### src/rtl/regsel_seq.sv
// Register-select unit. It decodes microsequencer and instruction-operand selects into registered
// one-hot OE and load enables, and runs a mask-driven block-transfer sequencer for push/pop/move.
module regsel_seq #(
    parameter int NREGS = 8,
    parameter int SELW  = 3,
    parameter int NOPS  = 3,
    parameter int SRCW  = 2
) (
    input  logic                 clk,
    input  logic                 reset_n,
    input  logic                 ir_load,
    input  logic [NOPS*SELW-1:0] ops_in,
    input  logic                 oe,
    input  logic                 load,
    input  logic [SRCW-1:0]      oe_src,
    input  logic [SRCW-1:0]      load_src,
    input  logic [SELW-1:0]      useq_oe_sel,
    input  logic [SELW-1:0]      useq_load_sel,
    input  logic                 blk_start,
    input  logic [NREGS-1:0]     blk_mask,
    input  logic                 blk_dir,
    input  logic                 blk_is_load,
    input  logic                 blk_step,
    output logic [NREGS-1:0]     reg_oes,
    output logic [NREGS-1:0]     reg_loads,
    output logic                 blk_busy,
    output logic                 blk_done,
    output logic [SELW-1:0]      blk_cur,
    output logic                 sel_err
);

    typedef enum logic [0:0] {IDLE = 1'b0, RUN = 1'b1} state_t;

    state_t               state_r, stateNext_s;
    logic [NOPS*SELW-1:0] opsReg_r;
    logic [NREGS-1:0]     wmask_r, wmaskNext_s, remMask_s, seqVec_s;
    logic                 dir_r, dirNext_s, isLoad_r, isLoadNext_s;
    logic [SELW-1:0]      cur_r, curNext_s;
    logic [NREGS-1:0]     oes_r, loads_r, oesNext_s, loadsNext_s;
    logic                 done_r, doneNext_s, err_r, errNext_s;
    logic                 seqOwnsOe_s, seqOwnsLoad_s;
    logic [NREGS:0]       oeDec_s, loadDec_s;

    function automatic logic [NREGS-1:0] onehot(input logic [SELW-1:0] idx);
        logic [NREGS-1:0] vec;
        vec = {NREGS{1'b0}};
        for (int i = 0; i < NREGS; i++) begin
            vec[i] = (32'(idx) == i);
        end
        return vec;
    endfunction

    function automatic logic [SELW-1:0] lowIdx(input logic [NREGS-1:0] m);
        logic [SELW-1:0] idx;
        idx = {SELW{1'b0}};
        for (int i = NREGS - 1; i >= 0; i--) begin
            if (m[i]) idx = SELW'(i);
        end
        return idx;
    endfunction

    function automatic logic [SELW-1:0] highIdx(input logic [NREGS-1:0] m);
        logic [SELW-1:0] idx;
        idx = {SELW{1'b0}};
        for (int i = 0; i < NREGS; i++) begin
            if (m[i]) idx = SELW'(i);
        end
        return idx;
    endfunction

    // Returns {error, one-hot enable}; source 0 is the microsequencer select, k is operand k-1.
    function automatic logic [NREGS:0] decodeSel(input logic en, input logic [SRCW-1:0] src,
                                                 input logic [SELW-1:0] useqSel,
                                                 input logic [NOPS*SELW-1:0] ops);
        logic [SELW-1:0] sel;
        logic            bad;
        sel = useqSel;
        bad = (32'(src) > NOPS);
        for (int k = 0; k < NOPS; k++) begin
            if (32'(src) == k + 1) sel = ops[k*SELW +: SELW];
        end
        bad = bad | (32'(sel) >= NREGS);
        if (!en) begin
            return {1'b0, {NREGS{1'b0}}};
        end else if (bad) begin
            return {1'b1, {NREGS{1'b0}}};
        end else begin
            return {1'b0, onehot(sel)};
        end
    endfunction

    // Block sequencer next state: mask capture, per-step emission and completion.
    always_comb begin
        stateNext_s  = state_r;
        wmaskNext_s  = wmask_r;
        dirNext_s    = dir_r;
        isLoadNext_s = isLoad_r;
        curNext_s    = cur_r;
        doneNext_s   = 1'b0;
        seqVec_s     = {NREGS{1'b0}};
        remMask_s    = wmask_r;
        case (state_r)
            IDLE: begin
                if (blk_start) begin
                    if (blk_mask != {NREGS{1'b0}}) begin
                        stateNext_s  = RUN;
                        wmaskNext_s  = blk_mask;
                        dirNext_s    = blk_dir;
                        isLoadNext_s = blk_is_load;
                        curNext_s    = blk_dir ? highIdx(blk_mask) : lowIdx(blk_mask);
                    end else begin
                        doneNext_s = 1'b1;
                    end
                end else begin
                    doneNext_s = 1'b0;
                end
            end
            RUN: begin
                if (blk_step) begin
                    seqVec_s    = onehot(cur_r);
                    remMask_s   = wmask_r & ~seqVec_s;
                    wmaskNext_s = remMask_s;
                    if (remMask_s == {NREGS{1'b0}}) begin
                        stateNext_s = IDLE;
                        doneNext_s  = 1'b1;
                        curNext_s   = {SELW{1'b0}};
                    end else begin
                        curNext_s = dir_r ? highIdx(remMask_s) : lowIdx(remMask_s);
                    end
                end else begin
                    seqVec_s = {NREGS{1'b0}};
                end
            end
            default: begin
                stateNext_s = IDLE;
                wmaskNext_s = {NREGS{1'b0}};
                curNext_s   = {SELW{1'b0}};
            end
        endcase
    end

    // Enable decode; the sequencer takes over whichever path it was started on.
    always_comb begin
        seqOwnsOe_s   = (state_r == RUN) && !isLoad_r;
        seqOwnsLoad_s = (state_r == RUN) && isLoad_r;
        oeDec_s       = decodeSel(oe && !seqOwnsOe_s, oe_src, useq_oe_sel, opsReg_r);
        loadDec_s     = decodeSel(load && !seqOwnsLoad_s, load_src, useq_load_sel, opsReg_r);
        oesNext_s     = seqOwnsOe_s ? seqVec_s : oeDec_s[NREGS-1:0];
        loadsNext_s   = seqOwnsLoad_s ? seqVec_s : loadDec_s[NREGS-1:0];
        errNext_s     = oeDec_s[NREGS] | loadDec_s[NREGS];
    end

    // Sequencer state registers.
    always_ff @(posedge clk or negedge reset_n) begin
        if (!reset_n) begin
            state_r  <= IDLE;
            wmask_r  <= {NREGS{1'b0}};
            dir_r    <= 1'b0;
            isLoad_r <= 1'b0;
            cur_r    <= {SELW{1'b0}};
            done_r   <= 1'b0;
        end else begin
            state_r  <= stateNext_s;
            wmask_r  <= wmaskNext_s;
            dir_r    <= dirNext_s;
            isLoad_r <= isLoadNext_s;
            cur_r    <= curNext_s;
            done_r   <= doneNext_s;
        end
    end

    // Operand latch and registered enable outputs.
    always_ff @(posedge clk or negedge reset_n) begin
        if (!reset_n) begin
            opsReg_r <= {(NOPS*SELW){1'b0}};
            oes_r    <= {NREGS{1'b0}};
            loads_r  <= {NREGS{1'b0}};
            err_r    <= 1'b0;
        end else begin
            if (ir_load) opsReg_r <= ops_in;
            oes_r   <= oesNext_s;
            loads_r <= loadsNext_s;
            err_r   <= errNext_s;
        end
    end

    assign reg_oes   = oes_r;
    assign reg_loads = loads_r;
    assign blk_busy  = (state_r == RUN);
    assign blk_done  = done_r;
    assign blk_cur   = cur_r;
    assign sel_err   = err_r;

endmodule

### config.mk
export PLATFORM = asap7
export DESIGN_NAME = regsel_seq
export DESIGN_NICKNAME = d
export VERILOG_FILES = /design/src/rtl/regsel_seq.sv
export SDC_FILE = /design/constraint.sdc
export NUM_CORES = 1
export LEC_CHECK = 0
export ABC_AREA = 1
export BUFFER_PORTS_ARGS = -buffer_cell BUFx2_ASAP7_75t_R
export CAP_MARGIN = 20
export CORE_AREA = 1 1 9.5 9.7
export CORNER = BC
export DETAILED_ROUTE_END_ITERATION = 7
export DIE_AREA = 0 0 10.5 10.7
export GPL_ROUTABILITY_DRIVEN = 1
export PLACE_DENSITY = 0.8
export SLEW_MARGIN = 20
export SYNTH_ARGS = -nofsm -noshare
export SYNTH_HDL_FRONTEND = slang
export SYNTH_SLANG_ARGS = --single-unit
### constraint.sdc
# times in ps, capacitances in fF
create_clock -name clk -period 295 [get_ports clk]
set_input_delay 14.75 -clock clk [delete_from_list [all_inputs] [get_ports clk]]
set_output_delay 14.75 -clock clk [all_outputs]
set_load 10 [all_outputs]
Word level (Yosys, flattened, before mapping)
Index checks and enable logic that the tools add are counted.
{"block": "op_classes", "bitwise_logic": 4, "n_eq_ne": 30, "mux": 63, "reduce_logical": 14}
{"cell": "3-bit 2-to-1 mux", "n": 40}
{"cell": "8-bit 2-to-1 mux", "n": 9}
{"cell": "3-bit equality test (second input constant)", "n": 12}
{"cell": "3-bit by 2-bit equality test with 1-bit output (second input constant)", "n": 6}
{"cell": "8-bit one-hot mux with 2 select lines", "n": 1}
{"cell": "1-bit 2-to-1 mux", "n": 10}
{"cell": "3-bit by 1-bit equality test with 1-bit output (second input constant)", "n": 3}
{"cell": "3-bit logical NOT", "n": 3}
{"cell": "8-bit AND", "n": 1}
{"cell": "2-bit equality test (second input constant)", "n": 4}
{"cell": "8-bit logical NOT", "n": 1}
{"cell": "8-bit NOT", "n": 1}
{"cell": "8-bit nonzero test", "n": 1}
{"cell": "2-bit != test (second input constant)", "n": 3}
{"cell": "3-bit one-hot mux with 2 select lines", "n": 1}
{"cell": "3-bit AND reduction", "n": 2}
{"cell": "2-bit by 1-bit equality test with 1-bit output (second input constant)", "n": 2}
{"cell": "1-bit logical AND", "n": 4}
{"cell": "1-bit one-hot mux with 2 select lines", "n": 2}
{"cell": "1-bit logical NOT", "n": 3}
{"cell": "1-bit NOT", "n": 1}
{"cell": "1-bit bitwise OR (both inputs constant)", "n": 1}
{"block": "totals", "input_bits": 36, "output_inout_bits": 22, "elab_cells": 121, "register_bits": 41}

Logic depth before layout (Yosys ltp)
Gate-level depths: netlist of the first run.
{"block": "depth", "ltp_word": 15, "mapped_depth": 10, "mapped_depth_nobuf": 9}

Worst setup path before layout of the first run
OpenSTA, ideal clock, no wires.
{"block": "synth_timing", "path_kind": "reg-to-reg", "from": "register cur_r[1], in the netlist blk_cur[1]", "to": "register state_r, in the netlist blk_busy", "required_ps": 279.9, "path_stages_with_launch": 11, "setup_slack_ps": 111.1, "period_less_slack_ps": 183.9, "n_path_buf": 1, "setup_time_ps": 15.1, "arrival_time_ps": 168.8, "cell_sequence": "DFFASRHQNx1 BUFx6f INVx6 NOR2x1 AO21x2 NAND2x2 INVx1 NAND2x1 OR3x1 NAND2x1 NAND2x1"}
{"block": "synth_between", "elab_chain_cells": 7, "word_cells_on_any_way": 14, "classes_between": "eq/ne (7); mux (3); bitwise (2); reduce/logical (2)"}
{"element": "from (decl)", "line_no": "38", "source": "logic [SELW-1:0] cur_r, curNext_s;"}
{"element": "from (signal assigned)", "line_no": "160", "source": "cur_r <= {SELW{1'b0}};"}
{"element": "from (signal assigned)", "line_no": "167", "source": "cur_r <= curNext_s;"}
{"element": "3-bit by 1-bit equality test with 1-bit output, or another cell as far along", "line_no": "48", "source": "vec[i] = (32'(idx) == i);"}
{"element": "8-bit NOT (*)", "line_no": "121", "source": "remMask_s = wmask_r & ~seqVec_s;"}
{"element": "8-bit AND (*)", "line_no": "121"}
{"element": "8-bit logical NOT (*)", "line_no": "123", "source": "if (remMask_s == {NREGS{1'b0}}) begin"}
{"element": "1-bit 2-to-1 mux (*)", "line_no": "123"}
{"element": "1-bit 2-to-1 mux (*)", "line_no": "119", "source": "if (blk_step) begin"}
{"element": "1-bit one-hot mux with 2 select lines (*)", "line_no": "102", "source": "case (state_r)"}
{"element": "net stateNext_s", "line_no": "34", "source": "state_t state_r, stateNext_s;"}
{"element": "to (signal assigned)", "line_no": "163", "source": "state_r <= stateNext_s;"}
{"element": "to (decl)", "line_no": "34"}
Mark *: on every way through the listed nets, which the timed path passes. The rest lies on a longest branch.
A chain may end at the register's enable or synchronous reset.

Final worst setup path of the first run
{"block": "layout_timing", "from": "register cur_r[2], in the netlist blk_cur[2]", "to": "register done_r, in the netlist blk_done"}
{"block": "layout_between", "elab_chain_cells": 7, "word_cells_on_any_way": 14, "classes_between": "eq/ne (7); mux (3); bitwise (2); reduce/logical (2)"}
{"element": "3-bit by 1-bit equality test with 1-bit output, or another cell as far along", "line_no": "48"}
{"element": "8-bit NOT (*)", "line_no": "121"}
{"element": "8-bit AND (*)", "line_no": "121"}
{"element": "8-bit logical NOT (*)", "line_no": "123"}
{"element": "1-bit 2-to-1 mux (*)", "line_no": "123"}
{"element": "1-bit 2-to-1 mux (*)", "line_no": "119"}
{"element": "1-bit one-hot mux with 2 select lines (*)", "line_no": "102"}
{"element": "net doneNext_s", "line_no": "40", "source": "logic done_r, doneNext_s, err_r, errNext_s;"}
{"element": "to (signal assigned)", "line_no": "168", "source": "done_r <= doneNext_s;"}
{"element": "to (decl)", "line_no": "40"}
Marks and branches as above.

==> results.toml, run 1 <==
[timing]
period_share = 0.7586
max_freq_mhz = 4469
hold_viol_final = 0
fin_skew_ps = 4.501
worst_slack_ps = 71.22
tns_ps = 0
rsz0062_at_grt = "false"
finalCriticalPeriod_ps = 223.8
finalSetupViolCount = 0
max_slew_margin = 0.6050
worst_pin_slew_ps = 126.4
finalMaxSlewViolations = 0

[logic_synthesis]
ys_warn_count = 1
syn_area_per_cell_um2 = 0.1282
synthCells = 312
synthDistinctLibCells = 36
synth_async_sr_flop_share = 1.000
yosysSeqAreaShare = 0.3790
ys_ff_latch = 40
mappedNetlistArea_um2 = 40.01
synth_ff_type = "DFFASRHQNx1"

[die]
die_area_um2 = 112.4
rows = 31
core_um2 = 70.51
io_pins = 58
start_util = 0.5674
die_y_um = 10.70
die_w_um = 10.50

[min_path]
hp-class = "primary input to flop"

[setup_path]
cp_top_family = "flip-flops"
path_class = "flop to flop"
crit_path_max_incr_delay_ps = 78
path_cells = "INVx4 -> AOI21x1 -> INVx2 -> NAND2x2 -> INVx1 -> NAND2x1 -> OR3x1 -> OAI22x1 -> BUFx2"
cp-start-kind = "flop"
crit_buf_inv = 4
slowest_stage = "DFFASRHQNx1"
critPathArrivalTime_ps = 255
worstSetupEndpointType = "flop"
worstPathRequired_ps = 326
critPathMaxFanout = 10

[global_route]
overflow = 0
grt_pass1_vias = 2846
grt_start_max_net_pins = 41
grt.total_usage = 0.08591
grt_first_pass_wirelength_mm = 1.254

[placed_design]
pre_cts_slack_ps = 89.07
place_congestion = 0.6205
numPortBuffers = 56
dp_hpwl_um = 599.1

[detailed_routing]
dr_total_vias = 3090
viasPerCell = 6.332
drt_pass1_iterations = 3
wl_m2_um = 281
routedWlPerCell_um = 1.555
drt_wl_total_um = 759
route.m4.wl_um = 82
ant_nets = 0
wl_m3_um = 353
drt_iter0_drc = 51
route.detailed.drc = 0

[finish]
final_cell_mix = "BUFx2, INVx1, DFFASRHQNx1, TIEHIx1, NAND2x1"
diodes = 0
fillCellCount = 386
layout_commonest_cell = "BUFx2"
area_growth_pct = 21.72
finalNetCount = 461
drive_gt1_frac = 0.3052

[cts]
cts_sinks = 40
cts_tree = "done"
clockBufferDepth = 2
h-tree-depth = 2
cts_resized = 0
cts_buffers = 5
clk_pin_slew_ps = 31
cts-root-buf = "BUFx2"
clk_latency_ps = 41

[pwr]
power.density_nw_per_um2 = 20960
vdd_drop_max_mv = 5.897
leakage_nw = 23.08

[run]
cap_viol_max_count = 0

[status]
status = "finished, final reports clean"
==> final cells by class <==
| type | instances | area [um2] | share of cell area |
|---|---|---|---|
| Clock buffer | 6 | 0.5395 | 0.01108 |
| Clock inverter | 2 | 0.1750 | 0.003593 |
| Inverter | 61 | 3.062 | 0.06287 |
| Multi-Input combinational cell | 197 | 20.38 | 0.4186 |
| Sequential cell | 40 | 15.16 | 0.3114 |
| Tap cell | 62 | 1.808 | 0.03713 |
| Tie cell | 41 | 1.793 | 0.03683 |
| Timing Repair Buffer | 79 | 5.774 | 0.1186 |
==> where the power goes <==
group | switching, mW | internal, mW
registers | 0.0659 | 0.232
clock network | 0.0734 | 0.0433
logic | 0.390 | 0.217
total | 0.529 | 0.492
==> metrics by stage <==
step / instances / util / hold WS (ps) / power, mW / area (um2)
after floorplan: 351 / - / -2.154 / 0.8453 / 41.71
after global placement: 458 / 0.6578 / 28.52 / 0.8934 / 46.38
after detailed placement: 458 / 0.6578 / 28.69 / 0.8971 / 46.38
after CTS: 488 / 0.6907 / 1.855 / 1.019 / 48.70
after global routing: 488 / 0.6907 / 0.9170 / 1.051 / 48.70
final: 488 / 0.6907 / 2.915 / 1.021 / 48.70
==> worst reg2reg max path, delay by kind of cell, from the launching register on <==
kind                   cells  stage delay, ps
AO/OA/AOI/OAI              2              32
buffers and inverters      4              60
flip-flops                 1              78
AND/OR/NAND/NOR            3              46
==> flip-flops by register name, indices dropped and copies added (netlist names) <==
register,cells
opsReg_r,9
reg_loads,8
reg_oes,8
wmask_r,8
blk_cur,3
blk_busy,1
blk_done,1
dir_r,1
isLoad_r,1
==> Yosys cell counts, types with 2 or more instances <==
library cell | n | share of area
AND2x2 | 12 | 0.026
NAND2x1 | 34 | 0.074
BUFx2 | 6 | 0.011
BUFx6f | 3 | 0.011
NAND2x2 | 4 | 0.015
INVx3 | 3 | 0.0055
INVx2 | 2 | 0.0029
AOI21x1 | 14 | 0.041
AND3x1 | 10 | 0.022
OAI22x1 | 18 | 0.066
OA21x2 | 3 | 0.0077
AO21x2 | 8 | 0.020
NOR2x2 | 3 | 0.011
AO21x1 | 28 | 0.061
OR4x1 | 9 | 0.023
AOI22x1 | 4 | 0.015
NOR2x1 | 30 | 0.066
DFFASRHQNx1 | 40 | 0.38
AO22x1 | 2 | 0.0066
INVx1 | 52 | 0.057
OAI21x1 | 11 | 0.032
BUFx3 | 2 | 0.0044
==> metal layers <==
metal,track usage,vias up,part of all wire
M1,-,1194,-
M2,0.1940,1651,0.37
M3,0.1642,204,0.47
M4,0.02705,41,0.11
M5,0.03633,0,0.055
M6,0,0,0
M7,0,-,0
==> path summary, 6_finish.rpt <==
kind	from	endpoint	slack, ps	cells past startpoint
worst max-delay path	blk_cur[2]	blk_done	71	9
min in group asynchronous	reset_n	opsReg_r[4]	5	2
worst min-delay path	blk_mask[6]	wmask_r[6]	3	3
worst min register to register	opsReg_r[1]	opsReg_r[1]	51	2
worst max register to register	blk_cur[2]	blk_done	71	9
max in group asynchronous	reset_n	wmask_r[7]	260	2
==> timing repair <==
action | in CTS | in global routing
setup buffers | 0 | 0
hold buffers | 22 | 0
endpoints found under the hold margin | 47 | 0
==> kinds of logic (layout without fill, tap and decap cells) <==
| family | count (synthesis) | count (layout) | synth area share |
|---|---|---|---|
| buffers and inverters | 73 | 148 | 0.1093 |
| DFF | 40 | 40 | 0.3790 |
| AOI/OAI and AO/OA | 89 | 89 | 0.2518 |
| and+or+nand+nor | 108 | 108 | 0.2577 |
| other | 2 | 41 | 0.002187 |
Note: power is estimated with default switching activity, not from simulation.
==> run 2: changes to the inputs <==
- CORE_AREA: 1 1 9.5 9.7 -> 1 1 10 10.2
- DIE_AREA: 0 0 10.5 10.7 -> 0 0 11 11.2
- PLACE_DENSITY: 0.8 -> 0.76
- clock period: 295 -> 200 ps (I/O delays scaled with it)
==> results.toml, run 2 (synthesized netlist as in run 1, its figures left out) <==
[die]
io_pins = 58
die_area_um2 = 123.2
die_y_um = 11.20
core_um2 = 79.87
die_w_um = 11
start_util = 0.5009
rows = 33

[finish]
area_growth_pct = 27.19
diodes = 0
finalNetCount = 484
fin_util = 0.6371
drive_gt1_frac = 0.3415
layout_commonest_cell = "BUFx2"
fillCellCount = 443
regMostFlops = "opsReg_r"
largest_reg_flops = 9
final_cell_mix = "BUFx2, INVx1, DFFASRHQNx1, TIEHIx1, NAND2x1"

[timing]
max_freq_mhz = 5146
hold_viol_final = 0
finalCriticalPeriod_ps = 194.3
max_slew_margin = 0.5946
fin_skew_ps = 3.807
worst_pin_slew_ps = 129.7
finalMaxSlewViolations = 0
tns_ps = 0
period_share = 0.9717
finalSetupViolCount = 0

[pwr]
vdd_drop_max_mv = 8.325
power_mw = 1.610
power.density_nw_per_um2 = 31650
leakage_nw = 24.97

[global_route]
grt.m2_usage = 0.1615
gr-usage-m4 = 0.02370
overflow = 0
grt_pass1_vias = 2970
grt_start_max_net_pins = 41
gr-max-usage-layer = "M3"
use_m3 = 0.1658
grt_first_pass_wirelength_mm = 1.267
grt.total_usage = 0.07835

[setup_path]
critical_path_depth = 8
cp_top_family = "simple AND/OR/NAND/NOR gates"
r2r_cells = 8
critPathArrivalTime_ps = 223
regToRegSetupSlack_ps = 6
crit_buf_inv = 1
cpMostUsedCell = "NAND2x1"
cp-start-kind = "flop"
r2r_end = "blk_busy"
r2r_start = "blk_cur[1]"
path_cells = "BUFx3 -> NOR2x1 -> AO21x2 -> AND2x2 -> NAND2x1 -> OR3x1 -> NAND2x1 -> NAND2x1"
crit_path_max_incr_delay_ps = 63
worstPathRequired_ps = 229
critPathMaxFanout = 4
worstSetupEndpointType = "flop"
slowest_stage = "DFFASRHQNx1"
path_class = "flop to flop"

[run]
cap_viol_max_count = 0

[status]
status = "finished, final reports clean"

[detailed_routing]
drt_iter0_drc = 51
routedWlPerCell_um = 1.463
ant_nets = 0
viasPerCell = 5.907
route.detailed.drc = 0
dr_total_vias = 3036
drt_wl_total_um = 752
drt_pass1_iterations = 3

[placed_design]
dp_hpwl_um = 598.7
numPortBuffers = 56
place_congestion = 0.5773

[cts]
cts_sinks = 40
clk_latency_ps = 39
h-tree-depth = 2
clockBufferDepth = 2
cts_tree = "done"
cts_buffers = 5
clk_pin_slew_ps = 27
cts-root-buf = "BUFx2"

[min_path]
hp-class = "primary input to async pin"
==> run 2: cell types whose count changed in the layout (fill, tap and decap cells not counted), sizes merged <==
cell,delta
BUF,+23
INV,-1
==> run 2: repair_timing <==
action | 4_1_cts | 5_1_grt
setup buffers | 0 | 11
hold buffers | 24 | 1
gates resized for setup | 0 | 1
endpoints found under the hold margin | 52 | 1
endpoints found under the setup margin | 0 | 2
==> run 2: worst max path at each step <==
stage,start,to,slack (ps)
after floorplan,blk_cur[1],blk_busy,16
after global placement,blk_cur[1],blk_busy,8
after detailed placement,blk_cur[1],blk_busy,4
after CTS,blk_cur[1],blk_busy,2
after global routing,blk_cur[1],blk_busy,-0.6
final,blk_cur[1],blk_busy,6
==> run 2: power by group <==
group / total, mW / internal (mW) / switching, mW
logic: 1.04 / 0.410 / 0.629
registers: 0.402 / 0.342 / 0.0609
clock network: 0.169 / 0.0710 / 0.0975
==> run 2: area by class of cell <==
type / count / area, um2 / area share
Timing Repair Buffer: 102 / 7.859 / 0.1544
Clock inverter: 1 / 0.08748 / 0.001719
Tap cell: 66 / 1.925 / 0.03782
Multi-Input combinational cell: 197 / 20.40 / 0.4009
Sequential cell: 40 / 15.16 / 0.2980
Inverter: 61 / 3.062 / 0.06017
Tie cell: 41 / 1.793 / 0.03524
Clock buffer: 6 / 0.5978 / 0.01175
==> run 2: stage by stage <==
step	cell area (um2)	std cells	hold slack (ps)	worst slack [ps]
2_1_floorplan	41.71	351	-6.904	16.07
6_report	50.88	514	0.8431	5.664
3_3_place_gp	47.28	471	23.84	8.049
4_1_cts	49.72	502	0.6090	1.885
3_5_place_dp	47.28	471	23.95	4.261
5_1_grt	50.88	514	0.3090	-0.5966
==> run 2: worst register-to-register path, stage delays in order, from the launching register on <==
cell and delay (ps):
DFFASRHQNx1 63, BUFx3 20, NOR2x1 10, AO21x2 21, AND2x2 20, NAND2x1 14
OR3x1 20, NAND2x1 9, NAND2x1 8
==> run 2: metal layers <==
layer  wire (um)  vias up
M1             -     1239
M2           265     1597
M3           385      165
M4            66       35
M5            34        0
M6             0        0
M7             0        -
==> run 3: changes to the inputs <==
- ABC_AREA: 1 -> default
- CORE_AREA: 1 1 10 10.2 -> 1 1 9.7 9.9
- DIE_AREA: 0 0 11 11.2 -> 0 0 10.7 10.9
==> results.toml, run 3 <==
[status]
status = "finished, violations left"
violations = "hold timing, setup timing"

[cts]
clockBufferDepth = 2
cts_sinks = 40
cts_tree = "done"
clk_pin_slew_ps = 30
h-tree-depth = 2
cts-root-buf = "BUFx2"
clk_latency_ps = 41
cts_buffers = 5

[detailed_routing]
route.m4.wl_um = 114
ant_nets = 0
routedWlPerCell_um = 1.643
drt_wl_total_um = 818
dr_total_vias = 3308
wl_m3_um = 405
top_layer_used = "M5"
route.detailed.drc = 0
drt_iter0_drc = 85
viasPerCell = 6.643
wl_m2_um = 250
drt_pass1_iterations = 4

[die]
io_pins = 58
rows = 32
core_um2 = 74.65
die_w_um = 10.70
die_y_um = 10.90
start_util = 0.5014
die_area_um2 = 116.6

[timing]
worst_pin_slew_ps = 131.1
tns_ps = -1.286
hold_viol_final = 2
max_freq_mhz = 4968
finalSetupViolCount = 1
fin_skew_ps = 4.655
finalMaxSlewViolations = 0
max_slew_margin = 0.5902
finalCriticalPeriod_ps = 201.3
worst_slack_ps = -1.286
rsz0062_at_grt = "true"
period_share = 1.006
whs_ps = -1.208

[logic_synthesis]
yosysSeqAreaShare = 0.4051
yosys.cell_count.top_type = "AO21x1"
synth_ff_type = "DFFASRHQNx1"
synth_async_sr_flop_share = 1.000
synth_top_area_cell = "DFFASRHQNx1"
mappedNetlistArea_um2 = 37.43
synthTopCellsByArea = "DFFASRHQNx1, AO21x1, AO32x1"
syn_area_per_cell_um2 = 0.1318
synth_top_area_frac = 0.4051
synthDistinctLibCells = 33
synth_common_cells = "AO21x1, DFFASRHQNx1, INVx1"
ys_ff_latch = 40
ys_warn_count = 1
synthCells = 284

[pwr]
leakage_nw = 23.50
power.density_nw_per_um2 = 33090
vdd_drop_max_mv = 7.472

[setup_path]
r2r_start = "blk_cur[0]"
regToRegSetupSlack_ps = -1
cp-endpoint = "blk_cur[0]"
slowest_stage = "DFFASRHQNx1"
r2r_cells = 6
cp_top_family = "compound AO/OA/AOI/OAI gates"
worstSetupEndpointType = "flop"
worstPathRequired_ps = 242
path_class = "flop to flop"
crit_path_max_incr_delay_ps = 63
critPathMaxFanout = 7
cp-start-kind = "flop"
critPathArrivalTime_ps = 243
path_cells = "BUFx3 -> OR3x1 -> AO22x1 -> AO222x2 -> AO32x1 -> AO31x2"
r2r_end = "blk_cur[0]"
critical_path_depth = 6
crit_buf_inv = 1
crit_path_start = "blk_cur[0]"

[placed_design]
dp.cells = 441
numPortBuffers = 56
pre_cts_slack_ps = -0.9931
dp_hpwl_um = 606.8
place_congestion = 0.5926

[finish]
fin_cells = 498
largest_reg_flops = 9
finalNetCount = 469
fillCellCount = 407
regMostFlops = "opsReg_r"
layout_commonest_cell = "BUFx2"
final_cell_mix = "BUFx2, AO21x1, DFFASRHQNx1, TIEHIx1, INVx1"
diodes = 0
area_growth_pct = 31.51
drive_gt1_frac = 0.3963

[run]
cap_viol_max_count = 0

[global_route]
grt.total_usage = 0.08847
grt_start_max_net_pins = 41
grt_pass1_vias = 3059
overflow = 0
grt_first_pass_wirelength_mm = 1.341

[min_path]
hp-class = "primary input to async pin"
-- run 3: cell types whose count changed after synthesis, sizes merged, moves of 8 or more --
cell | previous run | this run
OA21 | 3 | 11
OA211 | 1 | 9
OAI22 | 18 | 1
NAND2 | 38 | 15
NOR2 | 33 | 22
AO32 | 0 | 18
INV | 61 | 39
-- run 3: worst min-delay path by stage --
stage | from | end | slack [ps]
2_1_floorplan | reset_n | blk_busy | -7
3_3_place_gp | ops_in[7] | opsReg_r[7] | 24
3_5_place_dp | ops_in[4] | opsReg_r[4] | 24
4_1_cts | oe_src[0] | reg_oes[7] | 0.3
5_1_grt | oe_src[0] | reg_oes[7] | 0.07
6_report | reset_n | opsReg_r[0] | -1
-- run 3: what timing repair did --
action,CTS,global route
endpoints found under the setup margin,2,3
endpoints found under the hold margin,71,0
hold buffers,45,0
resized for setup,0,0
setup buffers,2,2
pin swaps,0,4
-- run 3: metrics by stage --
stage          power (mW)  area, um2  utilization
2_1_floorplan       1.261      39.16            -
3_3_place_gp        1.406      44.88       0.6012
3_5_place_dp        1.412      44.88       0.6012
4_1_cts             1.609      49.05       0.6570
5_1_grt             1.678      49.22       0.6594
6_report            1.629      49.22       0.6594
-- run 3: power by group --
part           leakage [nW]  internal, mW  switching [mW]  total, mW
registers              4.41         0.352          0.0889      0.441
logic                  18.6         0.462           0.555       1.02
clock network         0.500        0.0637           0.106      0.170
total                  23.5         0.878           0.750       1.63
-- run 3: final cells by class --
cell class	count	area, um2	share of cell area
well taps	64	1.866	0.03791
inverters	39	1.720	0.03495
flip-flops and latches	40	15.16	0.3081
repair buffers	117	8.821	0.1792
tie cells	41	1.793	0.03643
clock inverters	2	0.1750	0.003555
multi-input cells	189	19.14	0.3889
clock buffers	6	0.5395	0.01096
-- run 3: logic make-up after synthesis --
group                  share of synthesized area
AO/OA/AOI/OAI                             0.3152
flip-flops                                0.4051
other                                   0.002337
AND/OR/NAND/NOR                           0.1963
buffers and inverters                    0.08103
-- run 3: worst register-to-register path, delay by kind of cell (launching register included) --
| kind | cells | stage delay (ps) |
|---|---|---|
| and+or+nand+nor | 1 | 26 |
| DFF | 1 | 63 |
| buffers and inverters | 1 | 26 |
| AOI/OAI and AO/OA | 4 | 88 |
-- run 3: routing by layer --
layer	vias to the layer above	track usage
M7	-	0
M6	0	0
M5	0	0.03432
M4	58	0.02764
M3	292	0.1797
M2	1703	0.1899
M1	1255	-
